--- src/rtl/grid_led_pairs.sv ---
// -----------------------------------------------------------------------------
// grid_led_pairs
//
// LED-grid driver for a card-matching game. The block takes card picks one at
// a time, lights each picked card, and compares the symbols of each pair.
// Matched pairs stay lit for good. A mismatched pair stays lit for a hold window
// and is then turned off. When every location is matched, all_found rises and
// the block stops accepting picks until reset.
//
// Parameters
//   ROWS, COLS   grid size; N = ROWS*COLS must be even
//   SYMW         card symbol width
//   HOLD_CYCLES  cycles a mismatched pair stays lit (>= 1)
//   BLINK_LOG2   blink half-period = 2**BLINK_LOG2 cycles (blink build only)
//
// Ports (IDXW = $clog2(N))
//   clock        in   system clock, rising edge
//   reset_n      in   asynchronous active-low reset
//   pick_valid   in   pick request
//   pick_ready   out  block can accept a pick (decoded from state)
//   pick_loc     in   [IDXW] grid index, row*COLS+col
//   pick_sym     in   [SYMW] symbol stored at pick_loc
//   leds         out  [N] LED drive, bit i = location i
//   found        out  [N] matched locations
//   match_pulse  out  one-cycle pulse per matched pair
//   miss_pulse   out  one-cycle pulse when a mismatched pair is hidden
//   pick_err     out  one-cycle pulse per rejected pick
//   all_found    out  every location matched
//
// Build option
//   GRID_LED_PAIRS_BLINK_EN  when defined, the mismatched pair blinks during
//                            the hold window. The found LEDs stay steady.
// -----------------------------------------------------------------------------
module grid_led_pairs #(
  parameter  int ROWS        = 6,
  parameter  int COLS        = 6,
  parameter  int SYMW        = 5,
  parameter  int HOLD_CYCLES = 50_000_000,
  parameter  int BLINK_LOG2  = 22,
  localparam int N           = ROWS * COLS,
  localparam int IDXW        = $clog2(N)
) (
  input  logic            clock,
  input  logic            reset_n,
  input  logic            pick_valid,
  output logic            pick_ready,
  input  logic [IDXW-1:0] pick_loc,
  input  logic [SYMW-1:0] pick_sym,
  output logic [N-1:0]    leds,
  output logic [N-1:0]    found,
  output logic            match_pulse,
  output logic            miss_pulse,
  output logic            pick_err,
  output logic            all_found
);

  localparam int              CNTW      = (HOLD_CYCLES > 1) ? $clog2(HOLD_CYCLES) : 1;
  localparam logic [IDXW:0]   LOC_LIMIT = (IDXW + 1)'(N);
  localparam logic [CNTW-1:0] HOLD_LOAD = CNTW'(HOLD_CYCLES - 1);

  if ((N % 2) != 0) begin : g_odd_grid
    $error("grid_led_pairs: ROWS*COLS must be even");
  end
  if (HOLD_CYCLES < 1) begin : g_bad_hold
    $error("grid_led_pairs: HOLD_CYCLES must be at least 1");
  end

  typedef enum logic [1:0] {
    S_IDLE,  // no card face-up
    S_ONE,   // first card face-up
    S_HOLD,  // mismatched pair face-up
    S_DONE   // every location matched
  } state_t;

  state_t          state, state_n;
  logic [IDXW-1:0] loc1, loc1_n, loc2, loc2_n;
  logic [SYMW-1:0] sym1, sym1_n;
  logic [CNTW-1:0] hold_cnt, hold_cnt_n;
  logic [N-1:0]    faceup, faceup_n, found_n, leds_n;
  logic            match_n, miss_n, err_n;
  logic            fire, in_range, bad_pick, show_faceup;
  logic [N-1:0]    pick_bit, loc1_bit, loc2_bit;

  assign pick_ready = (state == S_IDLE) || (state == S_ONE);
  assign fire       = pick_valid && pick_ready;

  // An out-of-range index gets no one-hot bit. This keeps found checks and
  // face-up writes from touching a location that does not exist.
  assign in_range = {1'b0, pick_loc} < LOC_LIMIT;
  assign pick_bit = in_range ? (N'(1) << pick_loc) : '0;
  assign loc1_bit = N'(1) << loc1;
  assign loc2_bit = N'(1) << loc2;

  assign bad_pick = !in_range || ((found & pick_bit) != '0) ||
                    ((state == S_ONE) && (pick_loc == loc1));

  always_comb begin
    // NOTE: every signal gets a default first so no path leaves one unassigned,
    // which would infer a latch.
    state_n    = state;
    loc1_n     = loc1;
    loc2_n     = loc2;
    sym1_n     = sym1;
    hold_cnt_n = hold_cnt;
    faceup_n   = faceup;
    found_n    = found;
    match_n    = 1'b0;
    miss_n     = 1'b0;
    err_n      = 1'b0;

    unique case (state)
      S_IDLE: begin
        if (fire) begin
          if (bad_pick) begin
            err_n = 1'b1;
          end else begin
            loc1_n   = pick_loc;
            sym1_n   = pick_sym;
            faceup_n = faceup | pick_bit;
            state_n  = S_ONE;
          end
        end
      end

      S_ONE: begin
        if (fire) begin
          if (bad_pick) begin
            err_n = 1'b1;
          end else if (pick_sym == sym1) begin
            found_n  = found | loc1_bit | pick_bit;
            faceup_n = faceup & ~loc1_bit;
            match_n  = 1'b1;
            state_n  = (&found_n) ? S_DONE : S_IDLE;
          end else begin
            loc2_n     = pick_loc;
            faceup_n   = faceup | pick_bit;
            hold_cnt_n = HOLD_LOAD;
            state_n    = S_HOLD;
          end
        end
      end

      S_HOLD: begin
        if (hold_cnt == '0) begin
          faceup_n = faceup & ~(loc1_bit | loc2_bit);
          miss_n   = 1'b1;
          state_n  = S_IDLE;
        end else begin
          hold_cnt_n = hold_cnt - 1'b1;
        end
      end

      S_DONE: ;

      default: state_n = S_IDLE;
    endcase
  end

`ifdef GRID_LED_PAIRS_BLINK_EN
  logic [BLINK_LOG2:0] blink_cnt, blink_n;

  // The counter runs freely and restarts on HOLD entry, so every hold window
  // begins in the "on" phase. The phase bit is taken from the next count
  // because leds is registered on the same edge.
  always_comb begin
    blink_n = blink_cnt + 1'b1;
    if ((state == S_ONE) && (state_n == S_HOLD)) blink_n = '0;
  end

  assign show_faceup = !((state_n == S_HOLD) && blink_n[BLINK_LOG2]);

  always_ff @(posedge clock or negedge reset_n) begin
    if (!reset_n) blink_cnt <= '0;
    else          blink_cnt <= blink_n;
  end
`else
  assign show_faceup = 1'b1;
`endif

  assign leds_n = found_n | (show_faceup ? faceup_n : '0);

  // NOTE: sequential state uses non-blocking assignments, so every register
  // samples pre-edge values. Every register is reset because the whole game
  // restarts on reset_n.
  always_ff @(posedge clock or negedge reset_n) begin
    if (!reset_n) begin
      state       <= S_IDLE;
      loc1        <= '0;
      loc2        <= '0;
      sym1        <= '0;
      hold_cnt    <= '0;
      faceup      <= '0;
      found       <= '0;
      leds        <= '0;
      match_pulse <= 1'b0;
      miss_pulse  <= 1'b0;
      pick_err    <= 1'b0;
      all_found   <= 1'b0;
    end else begin
      state       <= state_n;
      loc1        <= loc1_n;
      loc2        <= loc2_n;
      sym1        <= sym1_n;
      hold_cnt    <= hold_cnt_n;
      faceup      <= faceup_n;
      found       <= found_n;
      leds        <= leds_n;
      match_pulse <= match_n;
      miss_pulse  <= miss_n;
      pick_err    <= err_n;
      all_found   <= (state_n == S_DONE);
    end
  end

endmodule

--- config.mk ---
export PLATFORM = ihp-sg13g2
export DESIGN_NAME = grid_led_pairs
export DESIGN_NICKNAME = d
export VERILOG_FILES = /design/src/rtl/grid_led_pairs.sv
export SDC_FILE = /design/constraint.sdc
export NUM_CORES = 1
export LEC_CHECK = 0
export BUFFER_PORTS_ARGS = -buffer_cell sg13g2_buf_2
export CAP_MARGIN = 20
export CELL_PAD_IN_SITES_DETAIL_PLACEMENT = 1
export CELL_PAD_IN_SITES_GLOBAL_PLACEMENT = 1
export CORE_AREA = 24 24 222 225
export CTS_BUF_LIST = sg13g2_buf_16
export CTS_CLUSTER_DIAMETER = 60
export CTS_CLUSTER_SIZE = 7
export DETAILED_ROUTE_END_ITERATION = 16
export DIE_AREA = 0 0 246 249
export PLACE_DENSITY_LB_ADDON = 0.1
export SETUP_SLACK_MARGIN = 0.05
export SYNTH_ARGS = -nofsm -noshare
export SYNTH_HDL_FRONTEND = slang
export SYNTH_SLANG_ARGS = --single-unit
--- constraint.sdc ---
create_clock -name clock -period 1.4 [get_ports clock]
set_input_delay 0.14 -clock clock [delete_from_list [all_inputs] [get_ports clock]]
set_output_delay 0.14 -clock clock [all_outputs]
set_load 0.05 [all_outputs]
### After elaboration in Yosys (flattened, before gate mapping)

Cells that the tools add are included.

| cells by class | value |
|---|---|
| reduce and logical (&&, ||, !) cells | 15 |
| eq/ne operators | 9 |
| magnitude comparators | 1 |
| bitwise logic cells | 12 |
| shifts and indexed selects | 3 |
| muxes and demuxes | 34 |
| add/sub/neg operators | 1 |

Operators by type and width:

| operator | number |
|---|---|
| two-way mux 36 bit | 11 |
| OR 36 bit | 5 |
| AND 36 bit | 3 |
| one-hot mux 36 bit (3 select lines) | 1 |
| left shift 1 x 6 -> 36 bit, first input constant | 3 |
| two-way mux 26 bit | 4 |
| NOT 36 bit | 2 |
| one-hot mux 26 bit (2 select lines) | 1 |
| AND reduction 36 bit | 1 |
| nonzero test 36 bit | 1 |
| zero test 26 bit | 1 |
| subtractor 26 x 1 -> 26 bit, second input constant | 1 |
| two-way mux 2 bit | 7 |
| two-way mux 1 bit | 9 |
| inequality test 2 bit, second input constant | 4 |
| == test 6 bit | 1 |
| < comparator 6 bit, second input constant | 1 |
| one-hot mux 2 bit (3 select lines) | 1 |
| == test 5 bit | 1 |
| AND reduction 5 bit | 1 |
| == test 2 bit, second input constant | 2 |
| AND reduction 4 bit | 1 |
| logical OR 1 bit | 3 |
| AND reduction 3 bit | 1 |
| 7 further kinds | 9 |

| word-level totals | value |
|---|---|
| bits of input ports | 14 |
| word-level logic and storage cells | 87 |
| output and inout port bits | 77 |
| flip-flop bits (word level) | 157 |

### Depth between registers and ports, before layout

Gate-level depths: netlist of run 1.

| depth | value |
|---|---|
| word-level depth | 10 |
| gate-level depth with buffers | 14 |
| mapped depth without buffers | 9 |

### Least setup slack after synthesis of run 1

Ideal clock, no wire load.

| path | value |
|---|---|
| path type | register -> register |
| start point | reg found[13] |
| end point | reg loc2[0] |
| path buffers | 3 |
| slack | -0.248 ns |
| data arrival time | 1.525 ns |
| library setup time | 0.122 ns |
| period minus slack after synthesis | 1.648 ns |
| data required time | 1.278 ns |
| cell stages (with the launch flop) | 11 |
| path through | dfrbpq_1 mux2_1 and2_1 a22oi_1 nand4_1 or4_1 buf_8 buf_2 nor2_1 buf_2 mux2_1 |

| on the way | value |
|---|---|
| cells in the longest elaborated chain, start to end | 6 |

RTL lines:

| item | line | text |
|---|---|---|
| from (decl) | 50 | `output logic [N-1:0] found,` |
| from (signal assigned) | 206 | `found <= found_n;` |
| AND 36 bit | 94 | `assign bad_pick = !in_range \|\| ((found & pick_bit) != '0) \|\|` |
| nonzero test 36 bit | 94 |  |
| logical OR 1 bit (2 in series) | 94 |  |
| NOT 1 bit (no source line) | -- |  |
| AND reduction 4 bit (no source line) | -- |  |
| to (signal assigned) | 202 | `loc2 <= loc2_n;` |
| to (decl) | 76 | `logic [IDXW-1:0] loc1, loc1_n, loc2, loc2_n;` |

Every way passes these cells.
A chain may end at the register's enable or synchronous reset.

### Worst setup path in the final report of run 1

| path | value |
|---|---|
| start point | in pick_loc[0] |
| end point | reg sym1[3] |

| on the way | value |
|---|---|
| cells in the longest elaborated chain, start to end | 8 |
| elaborated cells on any way between the ends | 12 |
| those cells by class | order compare (1); eq/ne (1); shift (1); mux (1); bitwise (2); reduce/logical (6) |

RTL lines:

| item | line | text |
|---|---|---|
| from (decl) | 47 | `input logic [IDXW-1:0] pick_loc,` |
| < comparator 6 bit / left shift 1 x 6 -> 36 bit (equally long branches) | 89, 90 |  |
| two-way mux 36 bit | 90 | `assign pick_bit = in_range ? (N'(1) << pick_loc) : '0;` |
| AND 36 bit | 94 |  |
| nonzero test 36 bit | 94 |  |
| logical OR 1 bit | 94 |  |
| logical OR 1 bit * | 94 |  |
| NOT 1 bit (no source line) * | -- |  |
| AND reduction 3 bit (no source line) * | -- |  |
| to (signal assigned) | 203 | `sym1 <= sym1_n;` |
| to (decl) | 77 | `logic [SYMW-1:0] sym1, sym1_n;` |

Mark *: on every way between the ends. The rest lies on a longest branch, timed or not.

==> metrics, run 1 <==
hold violation count in the final report 0; DP HPWL roughly 46 mm; wire length on Metal3 26.91 mm; post-synthesis simple-gate area fraction 0.2607; most frequent standard cell in the layout excluding fill and tap cells sg13g2_buf_1; top flip-flop cell by instance count after synthesis sg13g2_dfrbpq_1; TritonCTS clock tree built; dpl cell area 20,640 µm²; netlist area before placement 16,620 µm²; min setup slack post-route -482.7 ps; count of distinct cell types in the synthesized netlist 38; Period minus WS final 1883 ps; net total in the final layout 1,669; CP Launch Type input port; cell type with the highest aggregate area in the netlist sg13g2_dfrbpq_1; power per cell area 538.2 nW/µm²; number of search-and-repair iterations in the first detailed-routing pass 4; multi-input combinational cell area 8272 µm²; delay of the slowest critical-path stage 260 ps; number of inserted filler cells in the final layout ~2.5k; parity-gate share of the synthesized area counting xor and xnor cells 0.01048; Tapcell Cnt 0; #FFs+latches synth 157; remaining antenna violation count 0; hold buffer count at CTS 0; final weighted congestion in routability-driven placement 0.5816; main combinational cell family by area after synthesis simple AND/OR/NAND/NOR gates; gr ovfl total 0; setup repair after global routing missed its margin true; Worst-Margin Slew 299.6 ps; insertion delay to the later sink of the worst-skew pair 300 ps; critical path startpoint pick_loc[0]; Syn Inst Count 1,051; chip width 246 µm; vias per inst 6.589; Leakage Power 886.5 nW; Area growth syn-to-layout 51.68%; core area 38,870 µm²; top area cells in the synthesized netlist sg13g2_dfrbpq_1 (46%), sg13g2_o21ai_1 (5.4%), sg13g2_a21oi_1 (4.3%); Max Root-Sink Buffers 3; Mapped Avg Cell Area 15.82 µm²; worst clock skew between 10 and 15 ps; CP Class in2reg; cts bufs inserted 49; combined global-route utilization of all metal layers 0.1276; dominant cell type by count on the critical path sg13g2_buf_2; fraction of the yosys area taken by sequential cells 0.4627; timing endpoint of the critical path sym1[3]; number of maximum-capacitance violations 0; Max FO, Critical Path 8; initial antenna violation count 0; worst IR drop on VDD between 10 and 15 mV; routed wl Metal4 6.384 mm; share of the synthesized area in compound gates (AO/OA/AOI/OAI) 0.1559; area share of the largest cell type after synthesis 0.4627; worst r2r dst hold_cnt[9]; number of global-route vias before repair between 10k and 15k; wire length of the first global-routing pass 87.44 mm; mux contribution to synthesized area 0.02620; Cell Rows 52; clock slew at reported path FFs around 20 ps; class of the worst hold path in2reg; Synth Net Count about 1.1k; relative slew slack 0.8805; worst reg-to-reg setup slack -470 ps; Die H 249 µm; wire per inst between 30 and 40 µm; maximum level of the CTS H-tree 5; final period utilization 1.345; remaining routing DRC violations 0; DRC marker count from the first detailed-route iteration slightly below 900; Layout Cell Area excl Fill 25,210 µm²; final setup fails around 160; share of final-layout standard cells stronger than drive strength 1 0.2852; starting utilization of the core area 0.4277; top library cells by usage in the layout, fill and taps aside sg13g2_buf_1 (393), sg13g2_buf_2 (146), sg13g2_dfrbpq_1 (136), sg13g2_o21ai_1 (99), sg13g2_nand2_1 (64); largest net degree at the start of global routing 17; DRT Wirelength 62.96 mm; Worst Setup End Kind flip-flop; total via count after detailed routing 10.95k; critical path data arrival time around 2100 ps; quantity of I/O buffers inserted on ports 90; required arrival time at the worst endpoint 1570 ps; FF/Latch Area 7729 µm²; number of pins with negative max-slew slack in the final report 0; number of synthesis warnings 1; full die area about 61,000 µm²; pins over their fanout limit 1; startpoint of the worst-slack reg-to-reg timing path loc1[5]; failing checks fanout limit, setup timing; # clock sinks 157; worst-path cell chain buf_2, buf_2, mux2_1, and2_1, a22oi_1, nand4_1, nor4_2, buf_8, nand2_2, buf_8, nor2_2, buf_2, mux2_1; final cell utilization of the core 0.6487; maximum clock frequency 531.2 MHz; Inserted Diodes 0; clock root buffer master sg13g2_buf_16; Routed Metal2 length 29.62 mm; IO Pins 91; status finished with violations; number of cells on the worst reg-to-reg path 11; library cell contributing the largest single delay on the critical path sg13g2_nor4_2
-- cell usage after synthesis, types with 27 or more instances --
master,n
sg13g2_a22oi_1,31
sg13g2_o21ai_1,99
sg13g2_nand3_1,38
sg13g2_and2_1,27
sg13g2_dfrbpq_1,157
sg13g2_nand2_1,72
sg13g2_nor2_1,74
sg13g2_inv_1,50
sg13g2_buf_2,30
sg13g2_a21oi_1,79
sg13g2_or2_1,33
sg13g2_nor3_1,74
-- state kept, by name, summed over array words and instances, names as in the netlist, 2 cells and up --
register,flops
hold_cnt,26
loc1,6
found,36
sym1,5
faceup,36
state,2
loc2,6
leds,36
-- cell type report --
type | instances | area share
clock buffers | 49 | 0.08815
clock inverters | 9 | 0.001943
inverters | 52 | 0.01288
multi-input cells | 757 | 0.3281
flip-flops and latches | 157 | 0.3065
repair buffers | 638 | 0.2624
-- what timing repair did --
| action | in CTS | in global routing |
|---|---|---|
| endpoints found under the setup margin | 157 | 157 |
| setup buffers | 58 | 37 |
| resized for setup | 158 | 71 |
| pin swaps | 106 | 69 |
-- critical path, delay by kind of cell --
kind | cells | cell delay (ps)
and+or+nand+nor | 5 | 750
buffers and inverters | 5 | 690
muxes | 2 | 340
AOI/OAI and AO/OA | 1 | 120
-- through the flow --
| stage | setup TNS, ps | power [W] | worst slack [ps] | hold slack, ps | cells |
|---|---|---|---|---|---|
| after global routing | -69530 | 0.01381 | -585.7 | 81.05 | 1662 |
| after global placement | -68760 | 0.006429 | -635.9 | 268.4 | 1520 |
| after CTS | -40840 | 0.01349 | -343.2 | 80.42 | 1634 |
| final | -59570 | 0.01357 | -482.7 | 117.5 | 1662 |
| after floorplan | -10100 | 0.006180 | -167.2 | 237.0 | 1051 |
| after detailed placement | -74560 | 0.006440 | -620.0 | 271.4 | 1520 |
-- how the worst min path moves through the flow --
stage / slack (ps) / cells after the start / endpoint / startpoint
after floorplan: 240 / 0 / all_found / reset_n
after global placement: 270 / 2 / faceup[29] / faceup[29]
after detailed placement: 270 / 2 / faceup[19] / faceup[19]
after CTS: 80 / 3 / sym1[2] / pick_sym[2]
after global routing: 80 / 3 / sym1[2] / pick_sym[2]
final: 120 / 3 / sym1[2] / pick_sym[2]
-- kinds of logic (layout without fill, tap and decap cells) --
| group | after synthesis | count (layout) |
|---|---|---|
| compound gates | 256 | 256 |
| mux | 24 | 24 |
| xor+xnor | 12 | 12 |
| simple gates | 465 | 465 |
| flops | 157 | 157 |
| buf+inv | 137 | 748 |
-- routing by layer --
layer,vias up,GRT usage,part of all wire
Metal1,5065,-,-
Metal4,10,0.01574,0.10
Metal5,-,0,0.00068
Metal2,5273,0.3101,0.47
Metal3,603,0.1986,0.43
-- report_power, final --
part           internal [W]  total, W  switching (W)
clock               0.00509   0.00706        0.00197
combinational      0.000254  0.000628       0.000374
sequential          0.00587   0.00588      0.0000156
total                0.0112    0.0136        0.00236
(Power assumes the default switching activity.)
==> run 2, diff against run 1 <==
--- a/config.mk
+++ b/config.mk
@@ -10,7 +10,6 @@
 export CELL_PAD_IN_SITES_DETAIL_PLACEMENT = 1
 export CELL_PAD_IN_SITES_GLOBAL_PLACEMENT = 1
 export CORE_AREA = 24 24 222 225
-export CTS_BUF_LIST = sg13g2_buf_16
 export CTS_CLUSTER_DIAMETER = 60
 export CTS_CLUSTER_SIZE = 7
 export DETAILED_ROUTE_END_ITERATION = 16
==> run 2 against run 1 <==
  * The run still ends with fanout limit, setup timing unresolved
  * Highest routed layer unchanged
  * Fmax shrank 0.97%
  * Critical endpoint is now leds[8]
  * Count of clock-buffer cells in the layout grew 6
  * Largest power group is now sequential cells
  * Global-route usage shrank 0.13 points
  * Design area shrank 3.7%
  * Sequential cell count is the same
  * Cell count shrank 0.36%
  * Non-clock buffer count shrank 6
  * Setup slack lost 18 ps
  * First-iteration DRC count shrank 12%
  * Power shrank 14%
==> metrics, run 2 (synthesized netlist as in run 1, its figures left out) <==
starting utilization of the core area 0.4277 (unchanged); Max FO, Critical Path 7 (-1); DRT Wirelength 60.38 mm (-4.1%); number of search-and-repair iterations in the first detailed-routing pass 5 (+1); Cell Rows 52 (unchanged); net total in the final layout 1,663 (-0.36%); core area 38,870 µm² (unchanged); number of inserted filler cells in the final layout 2,591 (+2.4%); chip width 246 µm (unchanged); status finished with violations; wire length of the first global-routing pass 86.44 mm (-1.1%); TritonCTS clock tree built; wire per inst 36.46 µm (-3.8%); gr ovfl total 0 (unchanged); Max Root-Sink Buffers 3 (unchanged); final period utilization 1.358 (+0.01314); top library cells by usage in the layout, fill and taps aside sg13g2_buf_1 (395), sg13g2_buf_2 (149), sg13g2_dfrbpq_1 (136), sg13g2_o21ai_1 (99), sg13g2_buf_8 (94); # clock sinks 157 (unchanged); critical path buffer and inverter count 4 (-1); clock slew at reported path FFs 30 ps (about the same); number of maximum-capacitance violations 0 (unchanged); remaining routing DRC violations 0 (unchanged); worst clock skew 11.89 ps (+0.2762 ps); Worst Setup End Kind flip-flop; pins over their fanout limit 1 (unchanged); final setup fails 156 (unchanged); CP Launch Type flip-flop; Tapcell Cnt 0 (unchanged); hold violation count in the final report 0 (unchanged); cell family with the largest share of critical-path delay buffers and inverters; relative slew slack 0.8349 (-0.04564); failing checks fanout limit, setup timing; maximum level of the CTS H-tree 5 (unchanged); clock root buffer master sg13g2_buf_8; quantity of I/O buffers inserted on ports 90 (unchanged); vias per inst 6.490 (-1.5%); remaining antenna violation count 0 (unchanged); hold depth 3 (unchanged); number of pins with negative max-slew slack in the final report 0 (unchanged); library cell contributing the largest single delay on the critical path sg13g2_dfrbpq_2; power per cell area 478.0 nW/µm² (-11%); combined global-route utilization of all metal layers 0.1263 (-0.001292); IO Pins 91 (unchanged); worst reg-to-reg setup slack -500 ps (-30 ps); critical path depth 11 (-2); DRC marker count from the first detailed-route iteration 769 (-12%); worst IR drop on VDD 10.69 mV (-22%); delay of the slowest critical-path stage 250 ps (about the same); DP HPWL 45.82 mm (unchanged); cts bufs inserted 49 (unchanged); insertion delay to the later sink of the worst-skew pair 380 ps (+80 ps); filler-free cell count of the finished design 1,656 (-0.36%); initial antenna violation count 0 (unchanged); Leakage Power 922.1 nW (+4.0%); min setup slack post-route -501.1 ps (-18.40 ps); Die H 249 µm (unchanged); Worst-Margin Slew 414.0 ps (+114.4 ps); Min Hold Slack 33.62 ps (-83.90 ps); Period minus WS final 1901 ps (+18.40 ps); largest registers in the final layout faceup x36, found x36, leds x36; worst-path cell chain buf_1, xor2_1, nor3_1, a221oi_1, buf_2, nand3_1, buf_4, nor2_2, buf_8, a22oi_1, or3_1; class of the worst hold path in2reg; count of placed standard cells including taps 1,520 (unchanged); maximum clock frequency 526.0 MHz (-0.97%); CP Class reg2reg; final weighted congestion in routability-driven placement 0.5816 (unchanged); full die area 61,250 µm² (unchanged); number of cells on the worst reg-to-reg path 11 (unchanged); required arrival time at the worst endpoint 1660 ps (+90 ps); largest net degree at the start of global routing 17 (unchanged); Area growth syn-to-layout 46.08%; Inserted Diodes 0 (unchanged); critical path data arrival time 2160 ps (+110 ps); most frequent standard cell in the layout excluding fill and tap cells sg13g2_buf_1; total via count after detailed routing 10.75k (-1.9%); number of global-route vias before repair 10.96k (-0.41%); summed negative setup slack over all endpoints -59,520 ps (+50.30 ps); setup repair after global routing missed its margin true; share of final-layout standard cells stronger than drive strength 1 0.2736 (-0.01165)
## run 2: changes by cell type in the layout (fill, tap and decap cells not counted), moves of 3 or more
cell,previous run,this run
sg13g2_nor2_1,55,62
sg13g2_nor2_2,25,18
sg13g2_buf_8,63,94
sg13g2_nor3_2,33,25
sg13g2_buf_2,146,149
sg13g2_inv_1,57,52
sg13g2_buf_16,63,29
sg13g2_nor3_1,49,57
## run 2: power breakdown
group	switching (W)	internal, W
clock	0.00165	0.00344
combinational	0.000367	0.000271
sequential	0.0000157	0.00586
## run 2: area by class of cell
class,instances,area (µm²),share of cell area
multi-input combinational,757,8170,0.3364
sequential,157,7729,0.3183
timing repair buffer,632,6494,0.2674
clock buffer,55,1548,0.06373
inverter,52,326.6,0.01345
clock inverter,3,16.33,0.0006724
## run 2: metal layers
metal / vias to the layer above / global-route usage / routed length [µm]
Metal1: 5050 / - / -
Metal2: 5131 / 0.3031 / 28680
Metal3: 555 / 0.1991 / 26460
Metal4: 11 / 0.01617 / 5139
Metal5: - / 0 / 96
## run 2: worst paths after layout
kind / from / endpoint
worst max-delay path: loc1[0] / leds[8]
worst min-delay path: pick_sym[4] / sym1[4]
worst max register to register: loc1[0] / leds[8]
worst min register to register: faceup[3] / faceup[3]
max in group asynchronous: reset_n / leds[11]
min in group asynchronous: reset_n / match_pulse
## run 2: worst register-to-register path: cells and delay by family (launching register included)
kind            cells  stage delay (ps)
xor+xnor            1              110
flops               1              250
compound gates      2              380
buf+inv             4              550
simple gates        4              510
## run 2: repair_timing
item,4_1_cts,5_1_grt
endpoints found under the setup margin,157,157
resized for setup,173,24
pin swaps,115,34
hold buffers,0,0
setup buffers,59,28
## run 2: through the flow
step | util | setup WS, ps | power [W] | cell area, µm²
2_1_floorplan | - | -167.2 | 0.006180 | 17060
3_3_place_gp | 0.5309 | -635.9 | 0.006429 | 20640
3_5_place_dp | 0.5309 | -620.0 | 0.006440 | 20640
4_1_cts | 0.6168 | -341.8 | 0.01157 | 23980
5_1_grt | 0.6247 | -556.3 | 0.01186 | 24280
6_report | 0.6247 | -501.1 | 0.01161 | 24280
